==> config.mk <==
export PLATFORM = asap7
export DESIGN_NAME = pending_encoder_32to5
export DESIGN_NICKNAME = d
export VERILOG_FILES = /design/src/rtl/pending_encoder_32to5.sv
export SDC_FILE = /design/constraint.sdc
export NUM_CORES = 1
export LEC_CHECK = 0
export BUFFER_PORTS_ARGS = -buffer_cell BUFx4_ASAP7_75t_R
export CAP_MARGIN = 20
export CORE_MARGIN = 0.75
export CORE_UTILIZATION = 54
export CORNER = BC
export DETAILED_ROUTE_END_ITERATION = 16
export PLACE_DENSITY = 0.79
export SLEW_MARGIN = 20
export SYNTH_ARGS = -nofsm -noshare
export SYNTH_HDL_FRONTEND = slang
export SYNTH_SLANG_ARGS = --single-unit
==> constraint.sdc <==
# times in ps, capacitances in fF
create_clock -name i_clk -period 640 [get_ports i_clk]
set_clock_uncertainty 15 [all_clocks]
set_input_delay 0 -clock i_clk [delete_from_list [all_inputs] [get_ports i_clk]]
set_output_delay 0 -clock i_clk [all_outputs]
set_load 1 [all_outputs]
==> src/rtl/pending_encoder_32to5.sv <==
// Pending-request encoder: accumulates a 32-bit request vector and serialises
// it into a stream of 5-bit indices, lowest-numbered bit first.
//
// Ports:
//   i_clk     : clock, all state updates on rising edge
//   i_rst     : synchronous active-high reset
//   i_in      : 32-bit request vector, OR-merged into pending when i_load=1
//   i_load    : load strobe for i_in
//   i_e       : encoder enable; gates o_valid and handshakes
//   i_ack     : consumer accepts o_out (honoured only when o_valid=1)
//   o_out     : index of lowest pending bit, 0 when o_valid=0
//   o_valid   : i_e and at least one bit pending
//   o_count   : registered population count of pending bits (0..32)
//   o_overrun : sticky, a load hit a bit that was already pending
//   o_state   : 0=IDLE, 1=ACTIVE
module pending_encoder_32to5 (
    input  logic        i_clk,
    input  logic        i_rst,
    input  logic [31:0] i_in,
    input  logic        i_load,
    input  logic        i_e,
    input  logic        i_ack,
    output logic [4:0]  o_out,
    output logic        o_valid,
    output logic [5:0]  o_count,
    output logic        o_overrun,
    output logic        o_state
);

    typedef enum logic {
        ST_IDLE   = 1'b0,
        ST_ACTIVE = 1'b1
    } state_t;

    state_t      r_state;
    logic [31:0] r_p;
    logic [5:0]  r_count;
    logic        r_overrun;

    logic [4:0]  w_idx;
    logic        w_valid;
    logic [4:0]  w_out;
    logic        w_hs;
    logic [31:0] w_clr;
    logic [31:0] w_ld;
    logic [31:0] w_p_next;
    logic        w_ovr_hit;
    logic [5:0]  w_pop;

    // Lowest set bit wins: scan from the top so the last match is the lowest.
    always_comb begin
        w_idx = '0;
        for (int i = 31; i >= 0; i--) begin
            if (r_p[i]) begin
                w_idx = 5'(i);
            end
        end
    end

    assign w_valid = i_e & (|r_p);
    assign w_out   = w_valid ? w_idx : 5'd0;
    assign w_hs    = w_valid & i_ack;
    assign w_clr   = w_hs ? (32'h1 << w_out) : 32'h0;
    assign w_ld    = i_load ? i_in : 32'h0;

    // Load is applied after the clear, so a bit loaded on the same edge it
    // is handshaken stays pending and is not counted as an overrun.
    assign w_p_next  = (r_p & ~w_clr) | w_ld;
    assign w_ovr_hit = |(w_ld & r_p & ~w_clr);

    always_comb begin
        w_pop = '0;
        for (int i = 0; i < 32; i++) begin
            w_pop = w_pop + {5'd0, w_p_next[i]};
        end
    end

    always_ff @(posedge i_clk) begin
        if (i_rst) begin
            r_p       <= '0;
            r_count   <= '0;
            r_overrun <= 1'b0;
            r_state   <= ST_IDLE;
        end else begin
            r_p     <= w_p_next;
            r_count <= w_pop;
            if (w_ovr_hit) begin
                r_overrun <= 1'b1;
            end
            unique case (r_state)
                ST_IDLE: begin
                    if (|w_p_next) begin
                        r_state <= ST_ACTIVE;
                    end
                end
                ST_ACTIVE: begin
                    if (w_p_next == 32'h0) begin
                        r_state <= ST_IDLE;
                    end
                end
                default: r_state <= ST_IDLE;
            endcase
        end
    end

    assign o_out     = w_out;
    assign o_valid   = w_valid;
    assign o_count   = r_count;
    assign o_overrun = r_overrun;
    assign o_state   = r_state;

endmodule

# --- After elaboration in Yosys (flattened, before gate mapping) ---
# Index checks and enable logic that the tools add are counted.
word_totals:
  register_bits: 40
  latch_bits: 0
  mem_bits_rw: 0
  mem_bits_ro: 0
  inputBits: 37
  out_inout_bits: 14
  word_cells: 86
  mem_count: 0
op_classes:
  n_addsub: 31
  mul: 0
  div: 0
  magnitude_cmp: 0
  eq_ne: 0
  shifts: 1
  n_mux: 38
  n_bitwise: 8
  n_reduce_logical: 4
op_table:
  columns: ["op", "count"]
  rows:
  - ["$mux W5", 33]
  - ["$add A6 B1 Y6", 26]
  - ["$and A32 B32 Y32", 3]
  - ["$reduce_or A32 Y1", 3]
  - ["$mux W32", 2]
  - ["$logic_not A32 Y1", 1]
  - ["$not A32 Y32", 1]
  - ["$or A32 B32 Y32", 1]
  - ["$shl A1 B5 Y32 const A", 1]
  - ["$add A5 B1 Y6", 1]
  - ["$add A4 B1 Y5", 1]
  - ["$add A3 B1 Y4", 1]
  - ["$add A2 B1 Y3", 1]
  - ["$add A1 B1 Y2", 1]
  - ["$and A1 B1 Y1", 2]
  - ["$mux W1", 2]
  - ["$pmux W1 S2", 1]
  - ["$not A1 Y1", 1]

# --- Depth between registers and ports, before layout ---
logic_depth:
  ltp_word: 69
  ltp_mapped: 28
  ltp_nobuf: 26

# --- Worst setup path before layout ---
# Ideal clock, no wire load.
synth_timing:
  path_type: "register to register"
  startpoint: "reg r_p[28]"
  endpoint: "reg r_count[3] (netlist: o_count[3])"
  setup_ps: 15.0
  t_arrival_ps: 705.9
  slack_ps: -95.9
  path_stages_with_launch: 28
  n_path_buf: 2
  cell_sequence: "DFFHQNx1 > BUFx6f > AND4x2 > AND4x2 > AO31x2 > NOR2x1 > OA211x2 > AO21x2 > BUFx6f > OR4x1 > AO21x1 > INVx1 > FAx1 > INVx1 > FAx1 > INVx1 > FAx1 > INVx1 > FAx1 > INVx1 > FAx1 > FAx1 > AOI21x1 > FAx1 > FAx1 > XNOR2x2 > XNOR2x2 > AND2x2"
synth_via:
  elab_chain_cells: 66
  elab_cells_between_ends: 69
synth_lines:
  columns: ["item", "line", "text"]
  rows:
  - ["from (decl)", "36", "logic [31:0] r_p;"]
  - ["from (signal assigned)", "85", "r_p <= w_p_next;"]
  - ["$mux W5 (29 in a row)", "54", "if (r_p[i]) begin"]
  - ["$mux W5 *", "61", "assign w_out = w_valid ? w_idx : 5'd0;"]
  - ["net o_out[1]", "23", "output logic [4:0] o_out,"]
  - ["$shl A1 B5 Y32 *", "63", "assign w_clr = w_hs ? (32'h1 << w_out) : 32'h0;"]
  - ["$mux W32 *", "63", null]
  - ["$not A32 Y32 *", "68", "assign w_p_next = (r_p & ~w_clr) | w_ld;"]
  - ["$and A32 B32 Y32 *", "68", null]
  - ["$or A32 B32 Y32 *", "68", null]
  - ["$add A1 B1 Y2", "74", "w_pop = w_pop + {5'd0, w_p_next[i]};"]
  - ["$add A2 B1 Y3", "74", null]
  - ["$add A3 B1 Y4", "74", null]
  - ["$add A4 B1 Y5", "74", null]
  - ["$add A5 B1 Y6", "74", null]
  - ["$add A6 B1 Y6 (25 in a row)", "74", null]
  - ["$add A6 B1 Y6 *", "74", null]
  - ["to (signal assigned)", "86", "r_count <= w_pop;"]
  - ["to (decl)", "37", "logic [5:0] r_count;"]
# Mark *: on every way through the listed nets, which the timed path passes. The rest lies on a longest branch.
# A chain may end at the register's enable or synchronous reset.

# --- Worst setup path after layout ---
layout_timing:
  startpoint: "reg r_p[30]"
  endpoint: "reg r_count[3] (netlist: o_count[3])"
layout_via:
  elab_cells_between_ends: 71
layout_lines:
  columns: ["item", "line", "text"]
  rows:
  - ["$mux W5 (31 in a row)", "54", null]
  - ["$mux W5", "61", null]
  - ["$shl A1 B5 Y32", "63", null]
  - ["$mux W32 *", "63", null]
  - ["$not A32 Y32 *", "68", null]
  - ["$and A32 B32 Y32 *", "68", null]
  - ["$or A32 B32 Y32 *", "68", null]
  - ["net w_p_next[27]", "46", "logic [31:0] w_p_next;"]
  - ["$add A6 B1 Y6 * (5 in a row)", "74", null]
# Marks and branches as above.

==> results.sh <==
export IMPL_dieArea_um2=131.6
export IMPL_cts_tree="done"
export IMPL_ys_seq_area_frac=0.2172
export IMPL_avgRoutedWirePerCell_um=2.112
export IMPL_routed_wl_um=1559
export IMPL_yosys_area_share_simple=0.3575
export IMPL_combPwrFrac=0.770
export IMPL_antenna_cells=0
export IMPL_violations="setup timing"
export IMPL_grtUsageTotal=0.1450
export IMPL_vias_per_cell=7.019
export IMPL_cpLargestDelayFamily="adder cells"
export IMPL_cp_arrival_ps=731
export IMPL_async_reset_ff_frac=0
export IMPL_rsz0062_at_grt="yes"
export IMPL_min_delay_path_class="input pin to flip-flop"
export IMPL_syn_area_per_cell_um2=0.1153
export IMPL_worstSetupStartpointType="flip-flop"
export IMPL_grt_ovfl_total=0
export IMPL_status="finished with violations"
export IMPL_critPathBufInv=5
export IMPL_max_stage_delay_ps=48
export IMPL_clock_latency_ps=40
export IMPL_power_mw=0.7711
export IMPL_synth_ff_type="DFFHQNx1"
export IMPL_ioPinCount=51
export IMPL_netlist_area_um2=53.71
export IMPL_cpMaxStageDelayCell="FAx1"
export IMPL_synthAdderAreaFrac=0.09989
export IMPL_finalSetupTns_ps=-227.1
export IMPL_dp_hpwl_um=1232
export IMPL_finish_net_count=728
export IMPL_ctsRootBufferMaster="BUFx2"
export IMPL_via_count=5180
export IMPL_postRouteAntennaNets=0
export IMPL_drtIter0Drc=112
export IMPL_slew_viol_final=0
export IMPL_yosysWarnings=1
export IMPL_period_minus_slack_ps=713.7
export IMPL_start_util=0.5562
export IMPL_synth_distinct_cells=40
export IMPL_htreeDepth=2
export IMPL_gp_congestion=0.6547
export IMPL_cts_made_buffers=5
export IMPL_power_density_nw_per_um2=10480
export IMPL_grt_pass1_wl_um=2425
export IMPL_synth_compound_area_frac=0.2036
export IMPL_hold_viol=0
export IMPL_die_h_um=11.47
export IMPL_clockPowerShare=0.070
export IMPL_final_common_cell="BUFx3"
export IMPL_dr_pass1_iters=4
export IMPL_clockBufferDepth=2
export IMPL_worst_pin_slew_ps=152.6
export IMPL_cpMostUsedCell="FAx1"
export IMPL_power_switching_mw=0.3124
export IMPL_ir_worst_vdd_mv=6.088
export IMPL_cap_violations=0
export IMPL_crit_type="flip-flop to flip-flop"
export IMPL_clkSlewWorstSetupHoldPaths_ps=27
export IMPL_p_int_mw=0.4586
export IMPL_min_period_over_period=1.115
export IMPL_synthXorXnorAreaFrac=0.02389
export IMPL_worst_ep_required_time_ps=658
export IMPL_synth_comb_area_leader="simple AND/OR/NAND/NOR gates"
export IMPL_relSlewSlack=0.5232
export IMPL_grt_max_degree=38
export IMPL_finalSetupViolations=5
export IMPL_die_w_um=11.47
export IMPL_synthesis_instances=466
export IMPL_max_freq_mhz=1401
export IMPL_grt_pass1_vias=4931
export IMPL_fill_cells=420
export IMPL_most_common_layout_cells="BUFx3 (109), INVx1 (75), BUFx2 (57), AND2x2 (53), BUFx4 (50)"
export IMPL_timing_final_ws_setup_ps=-73.74
export IMPL_area_growth_pct=36.92
export IMPL_path_max_fanout=8
export IMPL_crit_path_end_kind="flip-flop"
export IMPL_ys_ff_latch=40
export IMPL_synth_fp_nets=528
export IMPL_rows=36
export IMPL_clkSinkCount=40
export IMPL_port_buffers=50
export IMPL_core_area_um2=96.58
export IMPL_drc=0
export IMPL_swShare=0.4051
export IMPL_p_seq_frac=0.160
export IMPL_power_leakage_nw=50.27
export IMPL_drive_above_1_share=0.4985
[state kept, by name (all words and copies together) (netlist names)]
| name | flops |
|---|---|
| o_state | 1 |
| o_overrun | 1 |
| r_p | 32 |
| o_count | 6 |
[cells by family after synthesis]
| logic type | Yosys count |
|---|---|
| DFF | 40 |
| buffers and inverters | 100 |
| adders and majority gates | 27 |
| xor gates and xnor gates | 8 |
| and+or+nand+nor | 206 |
| AOI/OAI and AO/OA | 85 |
[layer usage]
metal  up-vias  global-route usage  wire length [um]  share of wire
M7           -                   0                 0              0
M6           0                   0                 0              0
M5           2             0.03868                68          0.044
M4          88             0.02226               227           0.15
M3         458              0.3180               802           0.51
M2        2720              0.3186               458           0.29
M1        1912                   -                 -              -
[cell usage after synthesis (4+ instances only)]
cell | n | area [um2]
INVx1 | 80 | 3.499
AND2x2 | 53 | 4.636
NAND2x1 | 45 | 3.937
DFFHQNx1 | 40 | 11.66
FAx1 | 25 | 5.103
AND4x1 | 24 | 2.449
AO21x1 | 19 | 1.662
NOR2x1 | 19 | 1.662
AND3x1 | 17 | 1.487
OR3x1 | 12 | 1.050
OR4x1 | 12 | 1.225
OA21x2 | 11 | 1.123
OAI21x1 | 11 | 1.283
BUFx2 | 10 | 0.7290
OR2x2 | 9 | 0.7873
AOI21x1 | 7 | 0.8165
OR5x1 | 7 | 0.8165
XNOR2x2 | 7 | 1.123
OA31x2 | 6 | 1.312
AO221x1 | 5 | 0.7290
AO31x2 | 5 | 1.166
BUFx3 | 5 | 0.4374
OA211x2 | 5 | 0.5832
OAI22x1 | 5 | 0.7290
AO22x1 | 4 | 0.5249
NOR3x1 | 4 | 0.6415
[worst reg2reg max path: cells and delay by family, from the launching register on]
| kind | cells | stage delay, ps |
|---|---|---|
| adder cells (fa/ha/maj) | 8 | 307 |
| AO/OA/AOI/OAI | 5 | 109 |
| AND/OR/NAND/NOR | 5 | 104 |
| buffers and inverters | 5 | 74 |
| XOR/XNOR | 2 | 51 |
| flip-flops | 1 | 46 |
[worst paths after layout]
kind	startpoint	endpoint	slack [ps]	cells past startpoint
setup / recovery	r_p[30]$_SDFF_PP0_	o_count[3]$_SDFF_PP0_	-74	25
hold reg to reg	r_p[28]$_SDFF_PP0_	r_p[28]$_SDFF_PP0_	54	3
setup reg to reg	r_p[30]$_SDFF_PP0_	o_count[3]$_SDFF_PP0_	-74	25
hold / removal	i_in[26]	r_p[26]$_SDFF_PP0_	1	6
[metrics by stage]
step / hold WS [ps] / utilization / setup WS (ps) / area [um2] / instances
CTS: 1.583 / 0.7571 / -71.61 / 73.12 / 735
finish: 1.437 / 0.7615 / -73.74 / 73.54 / 738
global route: 2.411 / 0.7615 / -93.76 / 73.54 / 738
global placement: 9.079 / 0.7098 / -69.30 / 68.56 / 675
detailed placement: 9.442 / 0.7098 / -85.42 / 68.56 / 675
floorplan: 2.064 / - / -90.83 / 53.71 / 466
[area by class of cell]
cell class / count / area, um2 / share of cell area
clock buffers: 7 / 0.6707 / 0.009120
inverters: 81 / 3.645 / 0.04956
multi-input cells: 326 / 36.81 / 0.5006
flip-flops and latches: 40 / 11.66 / 0.1586
well taps: 72 / 2.100 / 0.02855
repair buffers: 212 / 18.65 / 0.2536
[power by group through the flow]
stage	Combinational [mW]	Sequential, mW	Clock (mW)
floorplan	0.476	0.129	0
global placement	0.565	0.127	0
detailed placement	0.573	0.127	0
CTS	0.591	0.123	0.0531
global route	0.619	0.124	0.0556
finish	0.594	0.123	0.0541
[repair_timing]
action | 4_1_cts | 5_1_grt
endpoints found under the hold margin | 33 | 0
setup buffers | 2 | 3
pin swaps | 6 | 14
setup endpoints to repair | 6 | 6
resized for setup | 0 | 8
hold buffers | 51 | 0
(Power assumes the default switching activity.)
